This run uses the ASAP7 PDK with modified .lib files. The gates' delay, capacitance and power values were changed, so the results differ from those of the original ASAP7. The other PDK files (.lef, .gds, wire RC) are unchanged.

[config.mk]
export PLATFORM = asap7
export DESIGN_NAME = axi_inf_burst_write_core_flat
export DESIGN_NICKNAME = d
export VERILOG_FILES = /design/src/rtl/axi_inf_pkg.sv /design/src/rtl/axi_inf_burst_write_core_if.sv /design/src/rtl/axi_inf_len_fifo.sv /design/src/rtl/axi_inf_burst_write_core.sv /design/src/flat_wrapper.sv
export SDC_FILE = /design/constraint.sdc
export NUM_CORES = 1
export LEC_CHECK = 0
export BUFFER_PORTS_ARGS = -buffer_cell BUFx3_ASAP7_75t_R
export CAP_MARGIN = 15
export CORE_AREA = 1.5 1.5 21.6 21.8
export CORNER = TC
export CTS_BUF_LIST = BUFx8_ASAP7_75t_R
export DETAILED_ROUTE_END_ITERATION = 16
export DIE_AREA = 0 0 23.1 23.3
export GPL_TIMING_DRIVEN = 1
export PLACE_DENSITY_LB_ADDON = 0.05
export SYNTH_ARGS = -nofsm -noshare
export SYNTH_HDL_FRONTEND = slang
export SYNTH_SLANG_ARGS = --single-unit
export TC_NLDM_LIB_FILES = /design/modified/asap7sc7p5t_AO_RVT_TT_nldm_211120.lib /design/modified/asap7sc7p5t_INVBUF_RVT_TT_nldm_220122.lib /design/modified/asap7sc7p5t_OA_RVT_TT_nldm_211120.lib /design/modified/asap7sc7p5t_SIMPLE_RVT_TT_nldm_211120.lib /design/modified/asap7sc7p5t_SEQ_RVT_TT_nldm_220123.lib
[constraint.sdc]
# times in ps, capacitances in fF
create_clock -name axi_aclk -period 490 [get_ports axi_aclk]
set_clock_uncertainty 15 [all_clocks]
set_input_delay 98 -clock axi_aclk [delete_from_list [all_inputs] [get_ports axi_aclk]]
set_output_delay 98 -clock axi_aclk [all_outputs]
set_load 0.5 [all_outputs]
[src/rtl/axi_inf_pkg.sv]
// Shared constants and types for the AXI burst write core.
package axi_inf_pkg;

    localparam logic [1:0] RespOkay   = 2'b00;
    localparam logic [1:0] RespExOkay = 2'b01;
    localparam logic [1:0] RespSlvErr = 2'b10;
    localparam logic [1:0] RespDecErr = 2'b11;

    localparam logic [1:0] BurstIncr = 2'b01;

    localparam int unsigned Boundary4k = 4096;

    typedef enum logic [2:0] {
        StIdle,
        StCalc,
        StAw,
        StDrain,
        StDone
    } state_e;

endpackage

[src/rtl/axi_inf_burst_write_core_if.sv]
// AXI4 write-channel bundle (AW, W, B) between the burst core and the interconnect.
interface axi_inf_burst_write_core_if #(
    parameter int unsigned IDSIZE = 4,
    parameter int unsigned ASIZE  = 32,
    parameter int unsigned DSIZE  = 256,
    parameter int unsigned LSIZE  = 8
);

    logic [IDSIZE-1:0]  awid;
    logic [ASIZE-1:0]   awaddr;
    logic [LSIZE-1:0]   awlen;
    logic [2:0]         awsize;
    logic [1:0]         awburst;
    logic               awvalid;
    logic               awready;

    logic [DSIZE-1:0]   wdata;
    logic [DSIZE/8-1:0] wstrb;
    logic               wlast;
    logic               wvalid;
    logic               wready;

    logic [IDSIZE-1:0]  bid;
    logic [1:0]         bresp;
    logic               bvalid;
    logic               bready;

    modport master (
        output awid, awaddr, awlen, awsize, awburst, awvalid,
        input  awready,
        output wdata, wstrb, wlast, wvalid,
        input  wready,
        input  bid, bresp, bvalid,
        output bready
    );

    modport slave (
        input  awid, awaddr, awlen, awsize, awburst, awvalid,
        output awready,
        input  wdata, wstrb, wlast, wvalid,
        output wready,
        output bid, bresp, bvalid,
        input  bready
    );

endinterface

[src/rtl/axi_inf_len_fifo.sv]
// Small synchronous FIFO carrying the beat count of each issued burst to the W path.
module axi_inf_len_fifo #(
    parameter int unsigned Width = 9,
    parameter int unsigned Depth = 4
) (
    input  logic             axi_aclk,
    input  logic             axi_resetn,
    input  logic             push,
    input  logic [Width-1:0] push_data,
    input  logic             pop,
    output logic [Width-1:0] head,
    output logic             full,
    output logic             empty
);

    localparam int unsigned PtrW = (Depth > 1) ? $clog2(Depth) : 1;
    localparam int unsigned CntW = $clog2(Depth + 1);

    logic [Width-1:0] mem_q [Depth];
    logic [PtrW-1:0]  wptr_q, rptr_q;
    logic [CntW-1:0]  cnt_q;
    logic             do_push, do_pop;

    assign full    = (cnt_q == CntW'(Depth));
    assign empty   = (cnt_q == '0);
    assign do_push = push && !full;
    assign do_pop  = pop && !empty;
    assign head    = mem_q[rptr_q];

    always_ff @(posedge axi_aclk or negedge axi_resetn) begin
        if (!axi_resetn) begin
            wptr_q <= '0;
            rptr_q <= '0;
            cnt_q  <= '0;
        end else begin
            if (do_push) begin
                wptr_q <= (wptr_q == PtrW'(Depth - 1)) ? '0 : wptr_q + 1'b1;
            end
            if (do_pop) begin
                rptr_q <= (rptr_q == PtrW'(Depth - 1)) ? '0 : rptr_q + 1'b1;
            end
            case ({do_push, do_pop})
                2'b10:   cnt_q <= cnt_q + 1'b1;
                2'b01:   cnt_q <= cnt_q - 1'b1;
                default: cnt_q <= cnt_q;
            endcase
        end
    end

    always_ff @(posedge axi_aclk) begin
        if (do_push) begin
            mem_q[wptr_q] <= push_data;
        end
    end

endmodule

[src/rtl/axi_inf_burst_write_core.sv]
// AXI4 write master: splits one request into 4 KB-safe INCR bursts with bounded outstanding AWs.
module axi_inf_burst_write_core
    import axi_inf_pkg::*;
#(
    parameter int unsigned IDSIZE     = 4,
    parameter int unsigned ID         = 0,
    parameter int unsigned ASIZE      = 32,
    parameter int unsigned DSIZE      = 256,
    parameter int unsigned LSIZE      = 8,
    parameter int unsigned TLSIZE     = 24,
    parameter int unsigned MAX_BURST  = 64,
    parameter int unsigned MAX_OUTSTD = 4
) (
    input  logic              axi_aclk,
    input  logic              axi_resetn,
    input  logic              req_valid,
    output logic              req_ready,
    input  logic [ASIZE-1:0]  req_addr,
    input  logic [TLSIZE-1:0] req_beats,
    input  logic [DSIZE-1:0]  s_wdata,
    input  logic              s_wvalid,
    output logic              s_wready,
    output logic              done,
    output logic              err,
    output logic [1:0]        err_resp,
    axi_inf_burst_write_core_if.master axi
);

    localparam int unsigned AwSizeInt = $clog2(DSIZE / 8);
    localparam int unsigned BlenW     = LSIZE + 1;
    localparam int unsigned CntW      = $clog2(MAX_OUTSTD + 1);
    localparam logic [CntW-1:0] MaxOut = CntW'(MAX_OUTSTD);

    state_e            state_q, state_d;
    logic [ASIZE-1:0]  addr_q, addr_d;
    logic [TLSIZE-1:0] rem_q, rem_d;
    logic [BlenW-1:0]  blen_q, blen_d;
    logic [CntW-1:0]   outstd_q, outstd_d;
    logic              err_q, err_d;
    logic [1:0]        err_resp_q, err_resp_d;
    logic [BlenW-1:0]  beat_q, beat_d;

    logic              aw_fire, b_fire, b_match, b_dec;
    logic              w_fire, w_last;
    logic              fifo_full, fifo_empty;
    logic [BlenW-1:0]  head_len;
    logic [31:0]       room_4k, burst_len;

    // Requests are accepted only from IDLE; B is ignored there.
    assign req_ready = (state_q == StIdle);
    assign axi.bready = (state_q != StIdle);

    assign axi.awvalid = (state_q == StAw) && (outstd_q < MaxOut) && !fifo_full;
    assign axi.awid    = axi.awvalid ? IDSIZE'(ID) : '0;
    assign axi.awaddr  = axi.awvalid ? addr_q : '0;
    assign axi.awlen   = axi.awvalid ? LSIZE'(blen_q - 1'b1) : '0;
    assign axi.awsize  = 3'(AwSizeInt);
    assign axi.awburst = BurstIncr;

    assign aw_fire = axi.awvalid && axi.awready;
    assign b_fire  = axi.bvalid && axi.bready;
    assign b_match = b_fire && (axi.bid == IDSIZE'(ID));
    assign b_dec   = b_match && (outstd_q != '0);

    assign done     = (state_q == StDone);
    assign err      = done && err_q;
    assign err_resp = done ? err_resp_q : 2'b00;

    always_comb begin
        room_4k   = (32'(Boundary4k) - {20'd0, addr_q[11:0]}) >> AwSizeInt;
        burst_len = 32'(rem_q);
        if (burst_len > MAX_BURST) burst_len = MAX_BURST;
        if (burst_len > room_4k)   burst_len = room_4k;
    end

    always_comb begin
        state_d    = state_q;
        addr_d     = addr_q;
        rem_d      = rem_q;
        blen_d     = blen_q;
        err_d      = err_q;
        err_resp_d = err_resp_q;

        case ({aw_fire, b_dec})
            2'b10:   outstd_d = outstd_q + 1'b1;
            2'b01:   outstd_d = outstd_q - 1'b1;
            default: outstd_d = outstd_q;
        endcase

        if (b_match && (axi.bresp != RespOkay)) begin
            err_d = 1'b1;
            if (!err_q) err_resp_d = axi.bresp;
        end

        case (state_q)
            StIdle: begin
                if (req_valid) begin
                    addr_d     = req_addr;
                    rem_d      = req_beats;
                    err_d      = 1'b0;
                    err_resp_d = RespOkay;
                    state_d    = (req_beats == '0) ? StDone : StCalc;
                end
            end
            StCalc: begin
                blen_d  = BlenW'(burst_len);
                state_d = StAw;
            end
            StAw: begin
                if (aw_fire) begin
                    addr_d  = addr_q + (ASIZE'(blen_q) << AwSizeInt);
                    rem_d   = rem_q - TLSIZE'(blen_q);
                    state_d = (rem_q == TLSIZE'(blen_q)) ? StDrain : StCalc;
                end
            end
            StDrain: begin
                // Looking at next-cycle outstanding lets done follow the final B by one cycle.
                if ((outstd_d == '0) && fifo_empty) state_d = StDone;
            end
            StDone:  state_d = StIdle;
            default: state_d = StIdle;
        endcase
    end

    always_ff @(posedge axi_aclk or negedge axi_resetn) begin
        if (!axi_resetn) begin
            state_q    <= StIdle;
            addr_q     <= '0;
            rem_q      <= '0;
            blen_q     <= '0;
            outstd_q   <= '0;
            err_q      <= 1'b0;
            err_resp_q <= 2'b00;
            beat_q     <= '0;
        end else begin
            state_q    <= state_d;
            addr_q     <= addr_d;
            rem_q      <= rem_d;
            blen_q     <= blen_d;
            outstd_q   <= outstd_d;
            err_q      <= err_d;
            err_resp_q <= err_resp_d;
            beat_q     <= beat_d;
        end
    end

    // W path: pure pass-through gated by the presence of a pending burst length.
    assign axi.wvalid = !fifo_empty && s_wvalid;
    assign s_wready   = !fifo_empty && axi.wready;
    assign axi.wdata  = fifo_empty ? '0 : s_wdata;
    assign axi.wstrb  = '1;
    assign w_last     = !fifo_empty && (beat_q == head_len - 1'b1);
    assign axi.wlast  = w_last;
    assign w_fire     = axi.wvalid && axi.wready;

    always_comb begin
        beat_d = beat_q;
        if (w_fire) beat_d = w_last ? '0 : beat_q + 1'b1;
    end

    axi_inf_len_fifo #(
        .Width (BlenW),
        .Depth (MAX_OUTSTD)
    ) u_len_fifo (
        .axi_aclk   (axi_aclk),
        .axi_resetn (axi_resetn),
        .push       (aw_fire),
        .push_data  (blen_q),
        .pop        (w_fire && w_last),
        .head       (head_len),
        .full       (fifo_full),
        .empty      (fifo_empty)
    );

endmodule

[src/flat_wrapper.sv]
// flat-port wrapper written by rule: the top's interface ports become plain ports
module axi_inf_burst_write_core_flat import axi_inf_pkg::*;
#(
    parameter int unsigned IDSIZE     = 4,
    parameter int unsigned ID         = 0,
    parameter int unsigned ASIZE      = 32,
    parameter int unsigned DSIZE      = 256,
    parameter int unsigned LSIZE      = 8,
    parameter int unsigned TLSIZE     = 24,
    parameter int unsigned MAX_BURST  = 64,
    parameter int unsigned MAX_OUTSTD = 4
)
  (axi_aclk, axi_resetn, req_valid, req_ready, req_addr, req_beats, s_wdata, s_wvalid, s_wready, done, err, err_resp, axi_awid, axi_awaddr, axi_awlen, axi_awsize, axi_awburst, axi_awvalid, axi_awready, axi_wdata, axi_wstrb, axi_wlast, axi_wvalid, axi_wready, axi_bid, axi_bresp, axi_bvalid, axi_bready);
  axi_inf_burst_write_core_if #(.IDSIZE(IDSIZE), .ASIZE(ASIZE), .DSIZE(DSIZE), .LSIZE(LSIZE)) axi_i ();
  input  logic axi_aclk;
  input  logic axi_resetn;
  input  logic req_valid;
  output logic req_ready;
  input  logic [ASIZE-1:0] req_addr;
  input  logic [TLSIZE-1:0] req_beats;
  input  logic [DSIZE-1:0] s_wdata;
  input  logic s_wvalid;
  output logic s_wready;
  output logic done;
  output logic err;
  output logic [1:0] err_resp;
  output wire logic [$bits(axi_i.awid)-1:0] axi_awid;
  output wire logic [$bits(axi_i.awaddr)-1:0] axi_awaddr;
  output wire logic [$bits(axi_i.awlen)-1:0] axi_awlen;
  output wire logic [$bits(axi_i.awsize)-1:0] axi_awsize;
  output wire logic [$bits(axi_i.awburst)-1:0] axi_awburst;
  output wire logic [$bits(axi_i.awvalid)-1:0] axi_awvalid;
  input wire logic [$bits(axi_i.awready)-1:0] axi_awready;
  output wire logic [$bits(axi_i.wdata)-1:0] axi_wdata;
  output wire logic [$bits(axi_i.wstrb)-1:0] axi_wstrb;
  output wire logic [$bits(axi_i.wlast)-1:0] axi_wlast;
  output wire logic [$bits(axi_i.wvalid)-1:0] axi_wvalid;
  input wire logic [$bits(axi_i.wready)-1:0] axi_wready;
  input wire logic [$bits(axi_i.bid)-1:0] axi_bid;
  input wire logic [$bits(axi_i.bresp)-1:0] axi_bresp;
  input wire logic [$bits(axi_i.bvalid)-1:0] axi_bvalid;
  output wire logic [$bits(axi_i.bready)-1:0] axi_bready;
  assign axi_awid = axi_i.awid;
  assign axi_awaddr = axi_i.awaddr;
  assign axi_awlen = axi_i.awlen;
  assign axi_awsize = axi_i.awsize;
  assign axi_awburst = axi_i.awburst;
  assign axi_awvalid = axi_i.awvalid;
  assign axi_i.awready = axi_awready;
  assign axi_wdata = axi_i.wdata;
  assign axi_wstrb = axi_i.wstrb;
  assign axi_wlast = axi_i.wlast;
  assign axi_wvalid = axi_i.wvalid;
  assign axi_i.wready = axi_wready;
  assign axi_i.bid = axi_bid;
  assign axi_i.bresp = axi_bresp;
  assign axi_i.bvalid = axi_bvalid;
  assign axi_bready = axi_i.bready;
  axi_inf_burst_write_core #(.IDSIZE(IDSIZE), .ID(ID), .ASIZE(ASIZE), .DSIZE(DSIZE), .LSIZE(LSIZE), .TLSIZE(TLSIZE), .MAX_BURST(MAX_BURST), .MAX_OUTSTD(MAX_OUTSTD)) u_core (.axi_aclk(axi_aclk), .axi_resetn(axi_resetn), .req_valid(req_valid), .req_ready(req_ready), .req_addr(req_addr), .req_beats(req_beats), .s_wdata(s_wdata), .s_wvalid(s_wvalid), .s_wready(s_wready), .done(done), .err(err), .err_resp(err_resp), .axi(axi_i));
endmodule
[asap7_excerpts/config.mk]
# Some lines of asap7/config.mk
# A value set with ?= is a default, which the design's own settings replace.
export DONT_USE_CELLS          = *x1p*_ASAP7* *xp*_ASAP7*
export DONT_USE_CELLS          += SDF* ICG*
export MIN_ROUTING_LAYER       ?= M2
export MIN_CLK_ROUTING_LAYER   ?= M4
export MAX_ROUTING_LAYER       ?= M7
[asap7_excerpts/tech.lef]
# Some lines of asap7/lef/asap7_tech_1x_201209.lef
LAYER M1
  TYPE ROUTING ;
  DIRECTION VERTICAL ;
  PITCH 0.036 ;
  WIDTH 0.018 ;
END M1
LAYER M2
  TYPE ROUTING ;
  DIRECTION HORIZONTAL ;
  WIDTH 0.018 ;
  PITCH 0.045 0.036 ;
END M2
LAYER M3
  TYPE ROUTING ;
  DIRECTION VERTICAL ;
  PITCH 0.036 ;
  WIDTH 0.018 ;
END M3
LAYER M4
  TYPE ROUTING ;
  DIRECTION HORIZONTAL ;
  PITCH 0.048 ;
  WIDTH 0.024 ;
END M4
LAYER M5
  TYPE ROUTING ;
  DIRECTION VERTICAL ;
  PITCH 0.048 ;
  WIDTH 0.024 ;
END M5
LAYER M6
  TYPE ROUTING ;
  DIRECTION HORIZONTAL ;
  PITCH 0.064 ;
  WIDTH 0.032 ;
END M6
LAYER M7
  TYPE ROUTING ;
  DIRECTION VERTICAL ;
  PITCH 0.064 ;
  WIDTH 0.032 ;
  TYPE ROUTING ;
  DIRECTION VERTICAL ;
END M7
# Some lines of asap7/lef/asap7sc7p5t_28_R_1x_220121a.lef
SITE asap7sc7p5t
  CLASS CORE ;
  SIZE 0.054 BY 0.270 ;
END asap7sc7p5t
[asap7_excerpts/setRC.tcl]
# Some lines of asap7/setRC.tcl
# Resistance in kohm and capacitance in fF, per um of wire. Final timing uses extracted values instead.
set_layer_rc -layer M2 -resistance 4.62311E-02 -capacitance 1.84542E-01
set_layer_rc -layer M3 -resistance 3.63251E-02 -capacitance 1.53955E-01
set_layer_rc -layer M4 -resistance 2.03083E-02 -capacitance 1.89434E-01
set_layer_rc -layer M5 -resistance 1.93005E-02 -capacitance 1.71593E-01
set_layer_rc -layer M6 -resistance 1.18619E-02 -capacitance 1.76146E-01
set_layer_rc -layer M7 -resistance 1.25311E-02 -capacitance 1.47030E-01
set_wire_rc -signal -resistance 3.23151E-02 -capacitance 1.73323E-01
set_wire_rc -clock -resistance 5.13971E-02 -capacitance 1.44549E-01
[asap7_excerpts/modified/cells.lib]
/* modified .lib (not the original values) */
/* Excerpt of the modified library that the flow read. Cells: for some kinds of gate, the type with
   the most total area after synthesis (run 1). Some cells of the worst setup path after synthesis
   (run 1) are included. Some of that path's arcs have their delay table, with only the index points
   near the path's slews and loads. Of an arc's conditions, only those that set its delay on the
   path are kept. Further tables are examples, with their first few index points only. All files
   have the units and conditions of the first. Everything else is left out. */
/* /design/modified/asap7sc7p5t_AO_RVT_TT_nldm_211120.lib (modified) */
library (asap7sc7p5t_AO_RVT_TT_nldm_211120) {
  delay_model : table_lookup;
  capacitive_load_unit (1,ff);
  leakage_power_unit : "1pW";
  time_unit : "1ps";
  voltage_unit : "1V";
  nom_voltage : 0.7;
  lu_table_template (delay_template_7x7_x1) {
    variable_1 : input_net_transition;
    variable_2 : total_output_net_capacitance;
  }
  cell (AO21x1_ASAP7_75t_R) {
    area : 0.08748;
    leakage_power () {
      value : 168.653;
    }
    pin (Y) {
      direction : output;
      function : "(A1 * A2) + (B)";
      timing () {
        related_pin : "A1";
        timing_sense : positive_unate;
        timing_type : combinational;
        cell_rise (delay_template_7x7_x1) {
          index_1 ("5, 10, 20");
          index_2 ("0.72, 1.44, 2.88");
          values ( \
            "19.1845, 22.9499, 29.7921", \
            "20.4592, 24.2228, 31.0587", \
            "22.8008, 26.5684, 33.4182" \
          );
        }
      }
    }
    pin (A1) {
      direction : input;
      capacitance : 0.45594;
      rise_capacitance : 0.45594;
      fall_capacitance : 0.448933;
    }
    pin (A2) {
      direction : input;
      capacitance : 0.467416;
      rise_capacitance : 0.467416;
      fall_capacitance : 0.46708;
    }
    pin (B) {
      direction : input;
      capacitance : 0.468004;
      rise_capacitance : 0.462898;
      fall_capacitance : 0.468004;
    }
  }
}
/* /design/modified/asap7sc7p5t_INVBUF_RVT_TT_nldm_220122.lib (modified) */
library (asap7sc7p5t_INVBUF_RVT_TT_nldm_211120) {
  lu_table_template (delay_template_7x7_x1) {
    variable_1 : input_net_transition;
    variable_2 : total_output_net_capacitance;
  }
  power_lut_template (power_template_7x7_x1) {
    variable_1 : input_transition_time;
    variable_2 : total_output_net_capacitance;
  }
  cell (BUFx2_ASAP7_75t_R) {
    area : 0.0729;
    leakage_power () {
      value : 208.732;
    }
    pin (Y) {
      direction : output;
      function : "A";
      timing () {
        related_pin : "A";
        timing_sense : positive_unate;
        timing_type : combinational;
        cell_fall (delay_template_7x7_x1) {
          index_1 ("5, 10, 20");
          index_2 ("1.44, 2.88, 5.76, 11.52");
          values ( \
            "24.5638, 28.6185, 35.6181, 48.4901", \
            "26.8052, 30.8889, 37.8892, 50.7618", \
            "31.6996, 35.6694, 42.5806, 55.5889" \
          );
        }
      }
      internal_power () {
        related_pin : "A";
        rise_power (power_template_7x7_x1) {
          index_1 ("5, 10, 20");
          index_2 ("1.44, 2.88, 5.76");
          values ( \
            "0.14251, 0.149325, 0.155479", \
            "0.139521, 0.145771, 0.15274", \
            "0.1333, 0.137289, 0.141764" \
          );
        }
      }
    }
    pin (A) {
      direction : input;
      capacitance : 0.390024;
      rise_capacitance : 0.390024;
      fall_capacitance : 0.389988;
    }
  }
  cell (INVx1_ASAP7_75t_R) {
    area : 0.04374;
    leakage_power () {
      value : 59.8558;
    }
    pin (Y) {
      direction : output;
      function : "!A";
      timing () {
        related_pin : "A";
        timing_sense : negative_unate;
        timing_type : combinational;
        cell_rise (delay_template_7x7_x1) {
          index_1 ("10, 20, 40, 80");
          index_2 ("1.44, 2.88, 5.76, 11.52, 23.04");
          values ( \
            "10.4543, 15.5816, 25.8642, 46.2974, 87.0966", \
            "13.7417, 19.0481, 29.2118, 49.5376, 90.4554", \
            "18.6287, 25.4125, 35.9657, 56.2617, 97.0182", \
            "25.311, 34.8666, 48.8876, 70.1579, 110.727" \
          );
        }
      }
    }
    pin (A) {
      direction : input;
      capacitance : 0.551736;
      rise_capacitance : 0.551736;
      fall_capacitance : 0.551486;
    }
  }
}
/* /design/modified/asap7sc7p5t_OA_RVT_TT_nldm_211120.lib (modified) */
library (asap7sc7p5t_OA_RVT_TT_nldm_211120) {
  lu_table_template (delay_template_7x7_x1) {
    variable_1 : input_net_transition;
    variable_2 : total_output_net_capacitance;
  }
  cell (OA21x2_ASAP7_75t_R) {
    area : 0.10206;
    leakage_power () {
      value : 311.188;
    }
    pin (Y) {
      direction : output;
      function : "(A1 * B) + (A2 * B)";
      timing () {
        related_pin : "A2";
        timing_sense : positive_unate;
        timing_type : combinational;
        cell_fall (delay_template_7x7_x1) {
          index_1 ("5, 10, 20");
          index_2 ("1.44, 2.88");
          values ( \
            "27.787, 31.8274", \
            "29.382, 33.4354", \
            "33.0682, 37.1201" \
          );
        }
      }
      timing () {
        related_pin : "B";
        timing_sense : positive_unate;
        timing_type : combinational;
        when : "(A1 * !A2)";
        cell_rise (delay_template_7x7_x1) {
          index_1 ("20, 40, 80");
          index_2 ("1.44, 2.88");
          values ( \
            "29.5219, 33.8159", \
            "34.2754, 38.6216", \
            "41.4095, 45.8739" \
          );
        }
      }
    }
    pin (A1) {
      direction : input;
      capacitance : 0.593512;
      rise_capacitance : 0.585445;
      fall_capacitance : 0.593512;
    }
    pin (A2) {
      direction : input;
      capacitance : 0.625833;
      rise_capacitance : 0.624799;
      fall_capacitance : 0.625833;
    }
    pin (B) {
      direction : input;
      capacitance : 0.61274;
      rise_capacitance : 0.61274;
      fall_capacitance : 0.604669;
    }
  }
}
/* /design/modified/asap7sc7p5t_SIMPLE_RVT_TT_nldm_211120.lib (modified) */
library (asap7sc7p5t_SIMPLE_RVT_TT_nldm_211120) {
  lu_table_template (delay_template_7x7_x1) {
    variable_1 : input_net_transition;
    variable_2 : total_output_net_capacitance;
  }
  power_lut_template (power_template_7x7_x1) {
    variable_1 : input_transition_time;
    variable_2 : total_output_net_capacitance;
  }
  cell (AND2x2_ASAP7_75t_R) {
    area : 0.08748;
    leakage_power () {
      value : 248.645;
    }
    pin (Y) {
      direction : output;
      function : "(A * B)";
      timing () {
        related_pin : "A";
        timing_sense : positive_unate;
        timing_type : combinational;
        cell_rise (delay_template_7x7_x1) {
          index_1 ("5, 10, 20");
          index_2 ("1.44, 2.88");
          values ( \
            "16.8746, 19.9862", \
            "17.9264, 21.0287", \
            "19.9312, 23.0281" \
          );
        }
      }
      internal_power () {
        related_pin : "B";
        rise_power (power_template_7x7_x1) {
          index_1 ("5, 10, 20");
          index_2 ("1.44, 2.88");
          values ( \
            "0.166342, 0.173873", \
            "0.163129, 0.170577", \
            "0.157342, 0.161664" \
          );
        }
      }
    }
    pin (A) {
      direction : input;
      capacitance : 0.531659;
      rise_capacitance : 0.531659;
      fall_capacitance : 0.517113;
    }
    pin (B) {
      direction : input;
      capacitance : 0.578954;
      rise_capacitance : 0.578627;
      fall_capacitance : 0.578954;
    }
  }
  cell (MAJx2_ASAP7_75t_R) {
    area : 0.13122;
    leakage_power () {
      value : 241.868;
    }
    pin (Y) {
      direction : output;
      function : "(A * B) + (A * C) + (B * C)";
      timing () {
        related_pin : "C";
        timing_sense : positive_unate;
        timing_type : combinational;
        when : "(!A * B)";
        cell_fall (delay_template_7x7_x1) {
          index_1 ("10, 20, 40");
          index_2 ("1.44, 2.88");
          values ( \
            "28.4401, 31.9603", \
            "31.29, 34.8111", \
            "36.4536, 39.9634" \
          );
        }
      }
    }
    pin (A) {
      direction : input;
      capacitance : 0.651404;
      rise_capacitance : 0.651007;
      fall_capacitance : 0.651404;
    }
    pin (B) {
      direction : input;
      capacitance : 1.2292;
      rise_capacitance : 1.21946;
      fall_capacitance : 1.2292;
    }
    pin (C) {
      direction : input;
      capacitance : 1.04532;
      rise_capacitance : 1.04532;
      fall_capacitance : 1.04441;
    }
  }
  cell (NAND2x1_ASAP7_75t_R) {
    area : 0.08748;
    leakage_power () {
      value : 78.4625;
    }
    pin (Y) {
      direction : output;
      function : "(!A) + (!B)";
      timing () {
        related_pin : "A";
        timing_sense : negative_unate;
        timing_type : combinational;
        cell_rise (delay_template_7x7_x1) {
          index_1 ("5, 10");
          index_2 ("0.72, 1.44");
          values ( \
            "8.61299, 11.0733", \
            "10.0368, 12.5778" \
          );
        }
      }
    }
    pin (A) {
      direction : input;
      capacitance : 0.891165;
      rise_capacitance : 0.891165;
      fall_capacitance : 0.858574;
    }
    pin (B) {
      direction : input;
      capacitance : 0.891298;
      rise_capacitance : 0.889959;
      fall_capacitance : 0.891298;
    }
  }
  cell (NOR2x1_ASAP7_75t_R) {
    area : 0.08748;
    leakage_power () {
      value : 132.121;
    }
    pin (Y) {
      direction : output;
      function : "(!A * !B)";
      timing () {
        related_pin : "A";
        timing_sense : negative_unate;
        timing_type : combinational;
        cell_rise (delay_template_7x7_x1) {
          index_1 ("5, 10, 20");
          index_2 ("0.72, 1.44, 2.88");
          values ( \
            "7.40693, 9.64603, 14.0571", \
            "8.60691, 10.8637, 15.2977", \
            "10.5121, 13.0233, 17.4811" \
          );
        }
      }
    }
    pin (A) {
      direction : input;
      capacitance : 1.02139;
      rise_capacitance : 0.983018;
      fall_capacitance : 1.02139;
    }
    pin (B) {
      direction : input;
      capacitance : 1.03752;
      rise_capacitance : 1.03752;
      fall_capacitance : 1.035;
    }
  }
  cell (OR2x2_ASAP7_75t_R) {
    area : 0.08748;
    pin (Y) {
      direction : output;
      function : "(A) + (B)";
      timing () {
        related_pin : "B";
        timing_sense : positive_unate;
        timing_type : combinational;
        cell_fall (delay_template_7x7_x1) {
          index_1 ("20, 40");
          index_2 ("1.44, 2.88");
          values ( \
            "31.6932, 35.6655", \
            "38.5887, 42.6206" \
          );
        }
      }
    }
    pin (A) {
      direction : input;
      capacitance : 0.471247;
      rise_capacitance : 0.460776;
      fall_capacitance : 0.471247;
    }
    pin (B) {
      direction : input;
      capacitance : 0.484311;
      rise_capacitance : 0.484311;
      fall_capacitance : 0.48319;
    }
  }
  cell (OR3x1_ASAP7_75t_R) {
    area : 0.08748;
    leakage_power () {
      value : 146.204;
    }
    pin (Y) {
      direction : output;
      function : "(A) + (B) + (C)";
    }
    pin (A) {
      direction : input;
      capacitance : 0.550103;
      rise_capacitance : 0.550103;
      fall_capacitance : 0.548153;
    }
    pin (B) {
      direction : input;
      capacitance : 0.514348;
      rise_capacitance : 0.503821;
      fall_capacitance : 0.514348;
    }
    pin (C) {
      direction : input;
      capacitance : 0.514614;
      rise_capacitance : 0.503105;
      fall_capacitance : 0.514614;
    }
  }
  cell (TIEHIx1_ASAP7_75t_R) {
    area : 0.04374;
    leakage_power () {
      value : 0.797918;
    }
    pin (H) {
      direction : output;
      function : "1";
    }
  }
  cell (XNOR2x2_ASAP7_75t_R) {
    area : 0.16038;
    leakage_power () {
      value : 243.633;
    }
    pin (Y) {
      direction : output;
      function : "(A * B) + (!A * !B)";
      timing () {
        related_pin : "A";
        timing_sense : positive_unate;
        timing_type : combinational;
        when : "B";
        cell_rise (delay_template_7x7_x1) {
          index_1 ("5, 10, 20");
          index_2 ("1.44, 2.88, 5.76");
          values ( \
            "17.6518, 20.6308, 25.7467", \
            "18.5825, 21.5612, 26.6781", \
            "20.3947, 23.3635, 28.4613" \
          );
        }
      }
    }
    pin (A) {
      direction : input;
      capacitance : 0.836483;
      rise_capacitance : 0.832818;
      fall_capacitance : 0.836483;
    }
    pin (B) {
      direction : input;
      capacitance : 0.808699;
      rise_capacitance : 0.808699;
      fall_capacitance : 0.718762;
    }
  }
}
/* /design/modified/asap7sc7p5t_SEQ_RVT_TT_nldm_220123.lib (modified) */
library (asap7sc7p5t_SEQ_RVT_TT_nldm_220123) {
  lu_table_template (delay_template_7x7) {
    variable_1 : input_net_transition;
    variable_2 : total_output_net_capacitance;
  }
  power_lut_template (passive_power_template_7x1) {
    variable_1 : input_transition_time;
  }
  cell (DFFASRHQNx1_ASAP7_75t_R) {
    area : 0.37908;
    leakage_power () {
      value : 366.465;
    }
    pin (QN) {
      direction : output;
      function : "IQN";
      timing () {
        related_pin : "CLK";
        timing_sense : non_unate;
        timing_type : rising_edge;
        cell_fall (delay_template_7x7) {
          index_1 ("5, 10, 20");
          index_2 ("0.72, 1.44");
          values ( \
            "47.6078, 52.901", \
            "49.1653, 54.4707", \
            "52.2205, 57.5274" \
          );
        }
      }
    }
    pin (CLK) {
      direction : input;
      capacitance : 0.361061;
      rise_capacitance : 0.361061;
      fall_capacitance : 0.359655;
      internal_power () {
        when : "(!D * !RESETN * !SETN * !QN)";
        rise_power (passive_power_template_7x1) {
          index_1 ("5, 10, 20");
          values ( \
            "0.312406, 0.309006, 0.303297" \
          );
        }
      }
    }
    pin (D) {
      direction : input;
      capacitance : 0.43811;
      rise_capacitance : 0.43811;
      fall_capacitance : 0.435829;
    }
    pin (RESETN) {
      direction : input;
      capacitance : 0.577036;
      rise_capacitance : 0.577036;
      fall_capacitance : 0.575113;
    }
    pin (SETN) {
      direction : input;
      capacitance : 0.841971;
      rise_capacitance : 0.840247;
      fall_capacitance : 0.841971;
    }
    ff (IQN,IQNN) {
      clear : "!SETN";
      clocked_on : "CLK";
      next_state : "!D";
      preset : "!RESETN";
    }
  }
}
Results with the modified .lib:
# == Yosys cells after proc, flatten, opt, wreduce, memory -nomap -nowiden ==
# Memories as Yosys holds them, arrays and structs flattened.
# Index checks and enable logic that the tools add are counted.
# word_totals
memories,1
register_bits,90
input_bits,325
mem_bits_rw,36
# memory_table
name,words,word_bits,read_ports,rd_clocked_by_memory_dff,wr,line_no,rtl
u_core.u_len_fifo.mem_q,4,9,1,0,1,axi_inf_len_fifo.sv:19,logic [Width-1:0] mem_q [Depth];
# classes
order_cmp,3
addsub,12
eq_ne,16
muxes,32
reduce_logical,30
# op_table
op,count
2-to-1 mux 256 bit,1
2-to-1 mux 32 bit,3
2-to-1 mux 24 bit,3
case mux 32 bit (2 select lines),1
case mux 24 bit (2 select lines),1
adder 32 x 14 -> 32 bit,1
greater-than comparator 24 x 27 -> 1 bit,1
equality test 24 x 9 -> 1 bit,1
greater-than comparator 24 x 7 -> 1 bit (second input constant),1
logical NOT 24 bit,1
subtractor 24 x 9 -> 24 bit,1
2-to-1 mux 9 bit,2
logical AND 1 bit,16
2-to-1 mux 2 bit,8
subtractor 13 x 12 -> 14 bit (first input constant),1
2-to-1 mux 3 bit,4
case mux 3 bit (2 select lines),2
case mux 3 bit (4 select lines),1
adder 9 x 1 -> 9 bit (second input constant),1
equality test 9 bit,1
logical NOT 3 bit,3
subtractor 9 x 1 -> 9 bit (second input constant),1
equality test 2 bit (second input constant),4
2-to-1 mux 8 bit,1
17 further kinds,33

# == Longest topological paths before layout ==
# Gate-level depths: netlist (run 1).
# depth
word_depth,10
mapped_depth,15

# == Hierarchy ==
# From an unflattened synthesis (run 1), not the netlist that was laid out.
# hier_totals
cells_unflattened,1358
area_unflattened_um2,160.526
# by_module_without_submodules
module,cells_each,area_each_um2,n_inst
axi_inf_burst_write_core,1120,128.931,1
axi_inf_len_fifo,238,31.595,1

# == Worst setup path after synthesis (run 1) ==
# Ideal clock, no wire load.
# synth_path
path_type,register to register
from,reg u_core.blen_q[1]
to,reg u_core.addr_q[19]
period_less_slack_ps,554.0
arrival_time_ps,521.7
path_stages_with_launch,16
slack_ps,-64.0
n_path_buf,2
required_time_ps,457.8
path_cell_list,DFFASRHQNx1 BUFx2 INVx1 FAx1 INVx1 FAx1 MAJx2 MAJx2 OA21x2 OR5x1 BUFx2 OR3x1 OR2x2 OA21x2 OAI21x1 OA21x2
# synth_via
elab_chain_len,3
# synth_lines
element,line_no,rtl
from (decl),axi_inf_burst_write_core.sv:37,"logic [BlenW-1:0] blen_q, blen_d;"
from (signal assigned),axi_inf_burst_write_core.sv:139,blen_q <= blen_d;
adder 32 x 14 -> 32 bit,axi_inf_burst_write_core.sv:111,addr_d = addr_q + (ASIZE'(blen_q) << AwSizeInt);
2-to-1 mux 32 bit,axi_inf_burst_write_core.sv:110,if (aw_fire) begin
case mux 32 bit (2 select lines),axi_inf_burst_write_core.sv:95,case (state_q)
to (signal assigned),axi_inf_burst_write_core.sv:137,addr_q <= addr_d;
to (decl),axi_inf_burst_write_core.sv:35,"logic [ASIZE-1:0] addr_q, addr_d;"
# Every way passes these cells. The select of a mux whose other input is x is not followed.
# A chain may end at the register's enable or synchronous reset.

# == Worst setup path in the final report (run 1) ==
# layout_path
from,reg u_core.u_len_fifo.rptr_q[0]
to,out axi_wlast
# layout_via
elab_chain_len,4
# layout_lines
element,line_no,rtl
from (decl),axi_inf_len_fifo.sv:20,"logic [PtrW-1:0] wptr_q, rptr_q;"
from (signal assigned),axi_inf_len_fifo.sv:40,rptr_q <= (rptr_q == PtrW'(Depth - 1)) ? '0 : rptr_q + 1'b1;
memory (4 x 9 bit),--,
subtractor 9 x 1 -> 9 bit,axi_inf_burst_write_core.sv:152,assign w_last = !fifo_empty && (beat_q == head_len - 1'b1);
equality test 9 bit,axi_inf_burst_write_core.sv:152,
logical AND 1 bit,axi_inf_burst_write_core.sv:152,
to (decl),flat_wrapper.sv:36,output wire logic [$bits(axi_i.wlast)-1:0] axi_wlast;
# Every way passes these cells.

# == Use of the excerpt's cells after synthesis (run 1) ==
# synth_cell_usage
cell_type,count,total_area_um2
DFFASRHQNx1,88,33.359
AND2x2,291,25.457
BUFx2,145,10.570
OA21x2,78,7.961
NAND2x1,80,6.998
NOR2x1,57,4.986
AO21x1,55,4.811
XNOR2x2,30,4.811
INVx1,108,4.724
OR3x1,31,2.712
MAJx2,11,1.443
OR2x2,15,1.312
TIEHIx1,1,0.044
types not in the excerpt (31),345,47.006
all cells,1335,156.196

# == Cell delays on the worst setup path before layout (run 1) ==
# Ideal clock, no wire load.
# synth_launch
path_type,register to register
launch_clk_at_ps,0.0
# synth_arcs
cell_type,arc,edge_in_out,in_slew_ps,fanout,load_cap_fF,cell_delay_ps
DFFASRHQNx1,CLK -> QN,rise -> fall,0.0,1,0.39,43.6
BUFx2,A -> Y,fall -> fall,16.6,8,5.96,41.4
INVx1,A -> Y,fall -> rise,32.4,6,6.15,34.8
FAx1,A -> CON,rise -> fall,52.4,1,0.55,23.3
INVx1,A -> Y,fall -> rise,26.9,1,1.63,16.2
FAx1,CI -> CON,rise -> fall,19.1,2,1.60,23.6
MAJx2,C -> Y,fall -> fall,36.6,1,1.04,34.6
MAJx2,C -> Y,fall -> fall,11.0,2,1.34,28.5
OA21x2,A2 -> Y,fall -> fall,12.4,3,2.01,31.8
OR5x1,D -> Y,fall -> fall,15.5,1,0.39,52.0
BUFx2,A -> Y,fall -> fall,16.0,6,4.15,36.8
OR3x1,C -> Y,fall -> fall,24.6,4,3.17,49.4
OR2x2,B -> Y,fall -> fall,32.7,2,1.09,35.1
OA21x2,A2 -> Y,fall -> fall,12.3,1,1.02,29.0
OAI21x1,A2 -> Y,fall -> rise,12.0,1,0.61,13.8
OA21x2,B -> Y,rise -> rise,25.1,1,0.44,27.7
# synth_capture
arrival_time_ps,521.7
required_time_ps,457.8
slack_ps,-64.0

Results with the modified .lib:
==> results of run 1 <==
## layer usage
metal | GRT usage (%) | part of all wire [%] | up-vias
M1 | - | - | 5617
M2 | 26.0 | 33 | 7717
M3 | 23.0 | 42 | 1242
M4 | 8.94 | 16 | 437
M5 | 6.42 | 9.2 | 3
M6 | 0 | 0.083 | 0
M7 | 0 | 0 | -
## sequential cells by signal, summed over array words and instances (netlist names)
register / cells
u_core.u_len_fifo.mem_q: 28
u_core.u_len_fifo.rptr_q: 2
u_core.state_q: 3
u_core.err_q: 1
u_core.blen_q: 7
u_core.addr_q: 32
u_core.err_resp_q: 2
u_core.rem_q: 24
u_core.beat_q: 9
u_core.outstd_q: 3
u_core.u_len_fifo.cnt_q: 3
u_core.u_len_fifo.wptr_q: 2
## layout by cell type (no fill, tap or decap), types with 11 or more instances in the layout
cell | synthesis | final
BUFx3 | 9 | 630
AND2x2 | 291 | 291
TIEHIx1 | 1 | 123
INVx1 | 108 | 107
DFFASRHQNx1 | 88 | 88
NAND2x1 | 80 | 78
OA21x2 | 78 | 78
NOR2x1 | 57 | 55
AO21x1 | 55 | 55
AND3x1 | 54 | 54
BUFx6f | 6 | 45
OR3x1 | 31 | 31
XNOR2x2 | 30 | 30
DFFHQNx1 | 28 | 28
OAI21x1 | 27 | 27
OA211x2 | 24 | 24
AOI21x1 | 23 | 23
OR4x1 | 23 | 22
AOI22x1 | 22 | 22
BUFx8 | 0 | 22
AO32x1 | 21 | 21
AND4x1 | 17 | 17
OR2x2 | 15 | 15
OAI22x1 | 13 | 13
OR5x1 | 12 | 12
MAJx2 | 11 | 11
## kinds of logic (layout without fill, tap and decap cells)
family	after synthesis	after routing	share of synthesized area [%]
other	2	129	0.0560
DFF	116	116	26.6
adders and majority gates	15	15	1.45
xor gates and xnor gates	35	35	3.59
buffers and inverters	271	821	11.2
and+or+nand+nor	602	602	35.3
AOI/OAI and AO/OA	294	294	21.8
## timing repair
action                                  4_1_cts  5_1_grt
endpoints found under the setup margin        6       61
setup buffers                                 3        2
resized for setup                             4        8
pin swaps                                     4       10
## Yosys cell counts (7+ instances only)
| cell | n |
|---|---|
| AND2x2 | 291 |
| BUFx2 | 145 |
| INVx1 | 108 |
| DFFASRHQNx1 | 88 |
| NAND2x1 | 80 |
| OA21x2 | 78 |
| NOR2x1 | 57 |
| AO21x1 | 55 |
| AND3x1 | 54 |
| OR3x1 | 31 |
| XNOR2x2 | 30 |
| DFFHQNx1 | 28 |
| OAI21x1 | 27 |
| OA211x2 | 24 |
| AOI21x1 | 23 |
| OR4x1 | 23 |
| AOI22x1 | 22 |
| AO32x1 | 21 |
| AND4x1 | 17 |
| OR2x2 | 15 |
| OAI22x1 | 13 |
| OR5x1 | 12 |
| MAJx2 | 11 |
| BUFx3 | 9 |
| NOR3x1 | 8 |
| AO221x1 | 7 |
## worst max path at each step
stage / start / endpoint / slack, ps / cells past startpoint
after CTS: u_core.u_len_fifo.rptr_q[1] / axi_wlast / -57 / 9
after detailed placement: u_core.addr_q[6] / u_core.addr_q[18] / 2 / 14
after global routing: u_core.u_len_fifo.rptr_q[1] / axi_wlast / -72 / 9
after floorplan: u_core.blen_q[0] / u_core.addr_q[19] / -31 / 15
final: u_core.u_len_fifo.rptr_q[0] / axi_wlast / -58 / 8
after global placement: u_core.addr_q[6] / u_core.addr_q[31] / 2 / 13
## layout make-up
cell class / instances / area share (%)
clock inverters: 11 / 0.330
inverters: 110 / 2.25
clock buffers: 21 / 1.66
multi-input cells: 946 / 44.1
repair buffers: 679 / 28.3
flip-flops and latches: 116 / 18.8
tie cells: 129 / 2.55
well taps: 148 / 1.95
## worst max-delay path, delay by kind of cell (launching register included)
family / cells / cell delay, ps
and+or+nand+nor: 4 / 144
AOI/OAI and AO/OA: 2 / 79
DFF: 1 / 69
buffers and inverters: 2 / 61
## metrics by stage
step	util, %	std cells	area (sq um)	worst slack, ps
2_1_floorplan	-	1462	162	-30.8
3_3_place_gp	53.6	2123	215	2.49
3_5_place_dp	53.6	2123	215	2.34
4_1_cts	54.9	2158	220	-56.7
5_1_grt	55.1	2160	221	-71.9
6_report	55.1	2160	221	-58.3
## where the power goes
group          switching (uW)  total, uW  leakage [uW]  internal, uW
sequential                150        678        0.0283           529
clock                    98.7        226       0.00851           127
combinational             712       1510         0.263           800
==> impl_metrics.py, run 1 <==
metrics = {
    "setup_path": {
        "crit_path_start_kind": "register",
        "r2r_start": "u_core.addr_q[6]",
        "critPathMaxFanout": 5,
        "rrSetupSlack_ps": -4,
        "cp.required_ps": 377,
        "r2r-end": "u_core.addr_q[19]",
        "critical_path_class": "reg2out",
        "ff2ff_path_depth": 13,
        "critPathSlowestCell": "DFFASRHQNx1",
        "crit_chain": "BUFx6f, OA211x2, OR5x1, OR4x1, OA21x2, NAND2x1, AND4x1, BUFx3",
        "cpPeakStageDelay_ps": 69,
        "worstSetupEndpointType": "output pin",
        "worstPathArrival_ps": 435,
    },
    "yosys": {
        "ys_ff_latch": 116,
        "ys_warn_count": 1,
        "seq_area_frac_synth_pct": 26.6,
        "yosys.cell_types.count": 44,
        "synth_top_area_share_pct": 21.4,
        "synthArstFlopShare_pct": 75.9,
        "synth_area_leader_cell": "DFFASRHQNx1",
        "postSynthAreaPerCell_sq_um": 0.117,
        "syn_area_sq_um": 156,
        "synth_ff_type": "DFFASRHQNx1",
        "syn_inst": 1335,
        "synth.area.top_cells": "DFFASRHQNx1, AND2x2, BUFx2",
    },
    "final_layout": {
        "multi_input_area_sq_um": 97.6,
        "fill_cells": 2258,
        "area_delta_synth_final_pct": 41.5,
        "regArea_sq_um": 41.5,
        "drive_gt1_share_pct": 59.0,
        "diodes": 0,
        "final_nets": 2328,
    },
    "die": {
        "die_area_sq_um": 538,
        "fp.dieH_um": 23.3,
        "fp.dieW_um": 23.1,
        "rows": 74,
        "initial_core_util_pct": 38.9,
        "pin_count": 672,
        "core_area_sq_um": 401,
    },
    "cts": {
        "cts-root-buf": "BUFx8",
        "cts_made_buffers": 17,
        "cts_max_path_buffers": 2,
        "clock_latency_ps": 83,
        "clkSinkCount": 116,
        "clkTransAtPathRegs_ps": 19,
        "htree_levels": 4,
        "cts_tree": "built",
        "ctsHoldBuffers": 0,
    },
    "routing": {
        "dr.pass1.iters": 4,
        "wl_per_cell_um": 2.80,
        "drt_drc_violations_left": 0,
        "drtAntennaViolNets": 0,
        "wl_m3_um": 2540,
        "wl_m2_um": 2010,
        "dr.first_iter.drc_count": 339,
        "avgViaCountPerCell": 6.95,
        "wl_m4_um": 942,
        "wl_um": 6050,
        "vias": 15000,
    },
    "power": {
        "power_density_nw_per_um2": 10900,
        "p_total_uw": 2420,
        "ir_drop_uv": 3950,
        "power.leakage_uw": 0.300,
    },
    "worst_hold_path": {
        "worstHoldPathType": "in2async",
    },
    "place": {
        "io_buffers": 630,
        "gp_congestion": 0.614,
        "dp_hpwl_um": 5120,
    },
    "sta": {
        "worst_slack_ps": -58.3,
        "min_period_ps": 548,
        "grt_setup_unrepaired": "yes",
        "period_share_pct": 112,
        "maxSlewHeadroom_pct": 47.4,
        "final-hold-violation-count": 0,
        "worst_pin_slew_ps": 168,
        "fmax_mhz": 1820,
        "finalSetupTns_ps": -64.5,
        "setup_viol": 3,
        "slew_viol_final": 0,
        "holdWs_ps": 17.8,
    },
    "outcome": {
        "outcome": "finished, violations left",
        "violations": "negative setup slack",
    },
    "global_routing": {
        "grt_pass1_wl_um": 8610,
        "track_usage_pct": 13.0,
        "gr-total-overflow": 0,
        "grt_max_degree": 80,
        "grt_pass1_vias": 13800,
    },
    "job": {
        "maxCapViolations": 0,
    },
}
(Power assumes the default switching activity.)
==> run 2: changes to the inputs <==
- REMOVE_ABC_BUFFERS: unset -> 1
Results with the modified .lib:
==> impl_metrics.py, run 2 (synthesis results as in run 1) <==
metrics = {
    "routing": {
        "dr.first_iter.drc_count": 269,
        "dr.pass1.iters": 4,
        "drtAntennaViolNets": 0,
        "drt_drc_violations_left": 0,
        "wl_um": 8040,
        "avgViaCountPerCell": 7.40,
        "wl_per_cell_um": 3.71,
        "vias": 16100,
    },
    "setup_path": {
        "worstSetupEndpointType": "output pin",
        "cpMostUsedCell": "NAND2x1",
        "cpPeakStageDelay_ps": 58,
        "critPathMaxFanout": 29,
        "cp.required_ps": 377,
        "critical_path_class": "reg2out",
        "crit_chain": "BUFx12f, NAND2x1, OA211x2, OR5x1, OR4x1, OA21x2, NAND2x1, AND4x1, BUFx3",
        "crit_path_start_kind": "register",
        "worstPathArrival_ps": 435,
        "critPathSlowestCell": "OR5x1",
    },
    "final_layout": {
        "layout.core_utilization_pct": 55.4,
        "area_delta_synth_final_pct": 42.3,
        "final_nets": 2338,
        "diodes": 0,
        "drive_gt1_share_pct": 58.9,
        "final_common_cell": "BUFx3",
        "regMostFlops": "u_core.addr_q",
        "mostFrequentLayoutCells": "BUFx3, AND2x2, TIEHIx1",
        "reg_top3": "u_core.addr_q: 32 flops, u_core.u_len_fifo.mem_q: 28 flops, u_core.rem_q: 24 flops",
        "fill_cells": 2355,
        "largest_reg_flops": 32,
    },
    "power": {
        "p_comb_share_pct": 63.8,
        "seq_power_share_pct": 27.6,
        "clkPwrFrac_pct": 8.6,
        "p_total_uw": 2450,
        "ir_drop_uv": 4500,
        "netSwitchingFraction_pct": 40.4,
        "power.leakage_uw": 0.306,
        "power_density_nw_per_um2": 11000,
        "p_sw_uw": 991,
        "p_int_uw": 1460,
    },
    "sta": {
        "finalSetupTns_ps": -57.7,
        "grt_setup_unrepaired": "yes",
        "worst_pin_slew_ps": 310,
        "maxSlewHeadroom_pct": 3.08,
        "slew_viol_final": 0,
        "final-hold-violation-count": 0,
        "holdWs_ps": 29.8,
        "period_share_pct": 112,
        "min_period_ps": 548,
        "worst_slack_ps": -57.7,
        "setup_viol": 1,
        "fmax_mhz": 1830,
    },
    "cts": {
        "cts_tree": "built",
        "clkTransAtPathRegs_ps": 18,
        "cts-root-buf": "BUFx8",
        "clock_latency_ps": 80,
        "cts_made_buffers": 17,
        "htree_levels": 4,
        "clkSinkCount": 116,
        "ctsHoldBuffers": 0,
        "cts_max_path_buffers": 2,
    },
    "place": {
        "gp_congestion": 0.640,
        "dp_hpwl_um": 6980,
        "io_buffers": 630,
    },
    "die": {
        "pin_count": 672,
        "core_area_sq_um": 401,
        "die_area_sq_um": 538,
        "initial_core_util_pct": 38.9,
        "fp.dieH_um": 23.3,
        "fp.dieW_um": 23.1,
        "rows": 74,
    },
    "job": {
        "maxCapViolations": 0,
    },
    "global_routing": {
        "track_usage_pct": 17.1,
        "grt_max_degree": 99,
        "grt_pass1_wl_um": 10600,
        "gr-total-overflow": 0,
        "grt_pass1_vias": 14100,
    },
    "outcome": {
        "violations": "negative setup slack",
        "outcome": "finished, violations left",
    },
    "worst_hold_path": {
        "worstHoldPathType": "in2reg",
    },
}
## run 2: metal layers
| metal | track usage, % | up-vias | wire length, um |
|---|---|---|---|
| M4 | 16.6 | 369 | 1820 |
| M5 | 7.05 | 6 | 638 |
| M1 | - | 5638 | - |
| M3 | 28.7 | 1619 | 3110 |
| M6 | 0 | 0 | 2 |
| M7 | 0 | - | 0 |
| M2 | 33.4 | 8421 | 2470 |
## run 2: cell type report
| type | instances | area (sq um) | share of cell area, % |
|---|---|---|---|
| clock buffers | 19 | 3.32 | 1.50 |
| clock inverters | 13 | 0.685 | 0.308 |
| inverters | 110 | 5.02 | 2.26 |
| multi-input cells | 946 | 97.3 | 43.8 |
| flip-flops and latches | 116 | 41.5 | 18.7 |
| well taps | 148 | 4.32 | 1.94 |
| tie cells | 129 | 5.64 | 2.54 |
| repair buffers | 689 | 64.5 | 29.0 |
## run 2: final timing paths
path	start	endpoint	slack, ps	cells after the start
max reg2reg	u_core.blen_q[1]	u_core.addr_q[31]	1	13
min reg2reg	u_core.addr_q[31]	u_core.addr_q[31]	42	1
max	u_core.u_len_fifo.rptr_q[1]	axi_wlast	-58	9
min	req_addr[2]	u_core.addr_q[2]	30	2
max in group asynchronous	axi_resetn	u_core.addr_q[1]	326	2
min in group asynchronous	axi_resetn	u_core.beat_q[3]	35	2
## run 2: timing repair
action | in CTS | in global routing
cloned | 1 | 1
setup buffers | 4 | 8
setup endpoints to repair | 64 | 158
resized for setup | 12 | 14
pin swaps | 5 | 7
## run 2: critical path, delay by kind of cell (launching register included)
| kind | cells | cell delay (ps) |
|---|---|---|
| flip-flops | 1 | 57 |
| AO/OA/AOI/OAI | 2 | 75 |
| buffers and inverters | 2 | 61 |
| AND/OR/NAND/NOR | 5 | 154 |
## run 2: power by group through the flow
stage / clock [uW] / sequential, uW / combinational [uW]
after floorplan: 0 / 699 / 1090
after global placement: 0 / 683 / 1510
after detailed placement: 0 / 683 / 1510
after CTS: 211 / 674 / 1540
after global routing: 221 / 686 / 1620
final: 211 / 678 / 1560
## run 2: metrics by stage
stage / cell area [sq um] / std cells / worst slack, ps
after floorplan: 149 / 1301 / -276
after global routing: 222 / 2170 / -73.7
after CTS: 220 / 2161 / -57.4
after global placement: 215 / 2124 / -5.60
after detailed placement: 215 / 2124 / -9.87
final: 222 / 2170 / -57.7
==> run 3: changes to the inputs <==
- CORE_AREA: 1.5 1.5 21.6 21.8 -> unset
- CORE_ASPECT_RATIO: unset -> 1.4
- CORE_MARGIN: unset -> 1.5
- CORE_UTILIZATION: unset -> 40
- CTS_CLUSTER_SIZE: unset -> 16
- DIE_AREA: 0 0 23.1 23.3 -> unset
Results with the modified .lib:
==> impl_metrics.py, run 3 (synthesis results as in run 1) <==
metrics = {
    "final_layout": {
        "diodes": 0,
        "mostFrequentLayoutCells": "BUFx3, AND2x2, TIEHIx1",
        "largest_reg_flops": 32,
        "reg_top3": "u_core.addr_q: 32 flops, u_core.u_len_fifo.mem_q: 28 flops, u_core.rem_q: 24 flops",
        "final_common_cell": "BUFx3",
        "regArea_sq_um": 41.5,
        "regMostFlops": "u_core.addr_q",
        "area_delta_synth_final_pct": 42.0,
        "drive_gt1_share_pct": 59.0,
        "fill_cells": 2263,
        "multi_input_area_sq_um": 97.4,
        "fin_area_sq_um": 222,
        "fin_cells": 2184,
        "final_nets": 2328,
    },
    "die": {
        "die_area_sq_um": 520,
        "rows": 86,
        "pin_count": 672,
        "fp.dieH_um": 26.4,
        "initial_core_util_pct": 40.3,
        "core_area_sq_um": 387,
        "fp.dieW_um": 19.7,
    },
    "sta": {
        "grt_setup_unrepaired": "yes",
        "setup_viol": 2,
        "min_period_ps": 550,
        "worst_pin_slew_ps": 222,
        "worst_slack_ps": -60.5,
        "slew_viol_final": 0,
        "fmax_mhz": 1820,
        "period_share_pct": 112,
        "final-hold-violation-count": 0,
        "maxSlewHeadroom_pct": 30.6,
    },
    "routing": {
        "wl_per_cell_um": 2.72,
        "wl_um": 5950,
        "dr.first_iter.drc_count": 291,
        "vias": 15100,
        "drtAntennaViolNets": 0,
        "drt_drc_violations_left": 0,
        "avgViaCountPerCell": 6.94,
        "dr.pass1.iters": 4,
    },
    "place": {
        "post-place-cells": 2147,
        "io_buffers": 630,
        "placed_area_sq_um": 216,
        "gp_congestion": 0.676,
        "dp_hpwl_um": 4990,
    },
    "setup_path": {
        "worstPathArrival_ps": 437,
        "worstSetupEndpointType": "output pin",
        "crit_path_start_kind": "register",
        "ff2ff_path_depth": 13,
        "cpMostUsedCell": "NAND2x1",
        "r2r_start": "u_core.addr_q[6]",
        "cp.required_ps": 377,
        "path_delay_family": "simple AND/OR/NAND/NOR gates",
        "critPathMaxFanout": 29,
        "rrSetupSlack_ps": -4,
        "crit_buf_inv": 2,
        "r2r-end": "u_core.addr_q[19]",
        "crit_chain": "BUFx12f, NAND2x1, OA211x2, OR5x1, OR4x1, OA21x2, NAND2x1, AND4x1, BUFx3",
        "cpPeakStageDelay_ps": 58,
        "critPathSlowestCell": "OR5x1",
        "critical_path_class": "reg2out",
    },
    "outcome": {
        "violations": "negative setup slack",
        "outcome": "finished, violations left",
    },
    "cts": {
        "cts_made_buffers": 17,
        "cts_tree": "built",
        "clkSinkCount": 116,
        "htree_levels": 4,
        "clock_latency_ps": 83,
        "cts-root-buf": "BUFx8",
        "clkTransAtPathRegs_ps": 19,
        "cts_max_path_buffers": 2,
    },
    "job": {
        "maxCapViolations": 0,
    },
    "global_routing": {
        "gr-total-overflow": 0,
        "grt_pass1_vias": 14000,
        "grt_max_degree": 61,
        "track_usage_pct": 13.2,
        "grt_pass1_wl_um": 8550,
    },
    "worst_hold_path": {
        "hp-start": "req_addr[3]",
        "holdPathStages": 2,
        "worstHoldPathType": "in2reg",
        "hold_end": "u_core.addr_q[3]",
    },
    "power": {
        "power.leakage_uw": 0.302,
        "ir_drop_uv": 4140,
        "power_density_nw_per_um2": 10900,
    },
}
-- run 3: what timing repair did --
item / CTS / global route
setup buffers: 3 / 2
endpoints found under the setup margin: 6 / 57
hold buffers: 0 / 0
pin swaps: 8 / 7
resized for setup: 4 / 9
-- run 3: worst max path at each step --
stage | endpoint | slack (ps) | start | cells after the start
after detailed placement | u_core.addr_q[18] | -3 | u_core.addr_q[6] | 14
after floorplan | u_core.beat_q[8] | -276 | u_core.u_len_fifo.cnt_q[1] | 9
final | axi_wlast | -60 | u_core.u_len_fifo.rptr_q[1] | 9
after global routing | axi_wlast | -74 | u_core.u_len_fifo.rptr_q[1] | 9
after global placement | u_core.addr_q[19] | 0.6 | u_core.addr_q[6] | 13
after CTS | axi_wlast | -59 | u_core.u_len_fifo.rptr_q[1] | 9
-- run 3: through the flow --
step	total power (uW)	setup TNS, ps	util (%)	worst slack (ps)	hold slack, ps
floorplan	1790	-41785	-	-276	38.0
global route	2500	-165	57.3	-73.7	20.4
CTS	2400	-64.4	57.0	-59.1	22.7
detailed placement	2150	-6.38	55.7	-2.64	41.2
global placement	2140	0	55.7	0.589	40.2
finish	2410	-64.3	57.3	-60.5	25.2
-- run 3: routing by layer --
layer | wire length [um] | track usage, % | up-vias
M1 | - | - | 5618
M4 | 819 | 7.11 | 403
M3 | 2570 | 24.2 | 1195
M6 | 0 | 0 | 0
M2 | 2060 | 27.2 | 7929
M5 | 506 | 6.82 | 2
M7 | 0 | 0 | -
-- run 3: final cells by class --
| class | instances | share of cell area, % |
|---|---|---|
| multi-input cells | 946 | 43.9 |
| repair buffers | 679 | 28.3 |
| flip-flops and latches | 116 | 18.7 |
| tie cells | 129 | 2.54 |
| well taps | 172 | 2.26 |
| inverters | 110 | 2.24 |
| clock buffers | 23 | 1.81 |
| clock inverters | 9 | 0.276 |
-- run 3: report_power, final --
part / internal, uW / total [uW] / switching, uW
Combinational: 793 / 1500 / 703
Sequential: 529 / 680 / 151
Clock: 136 / 235 / 98.7
Total: 1460 / 2410 / 953
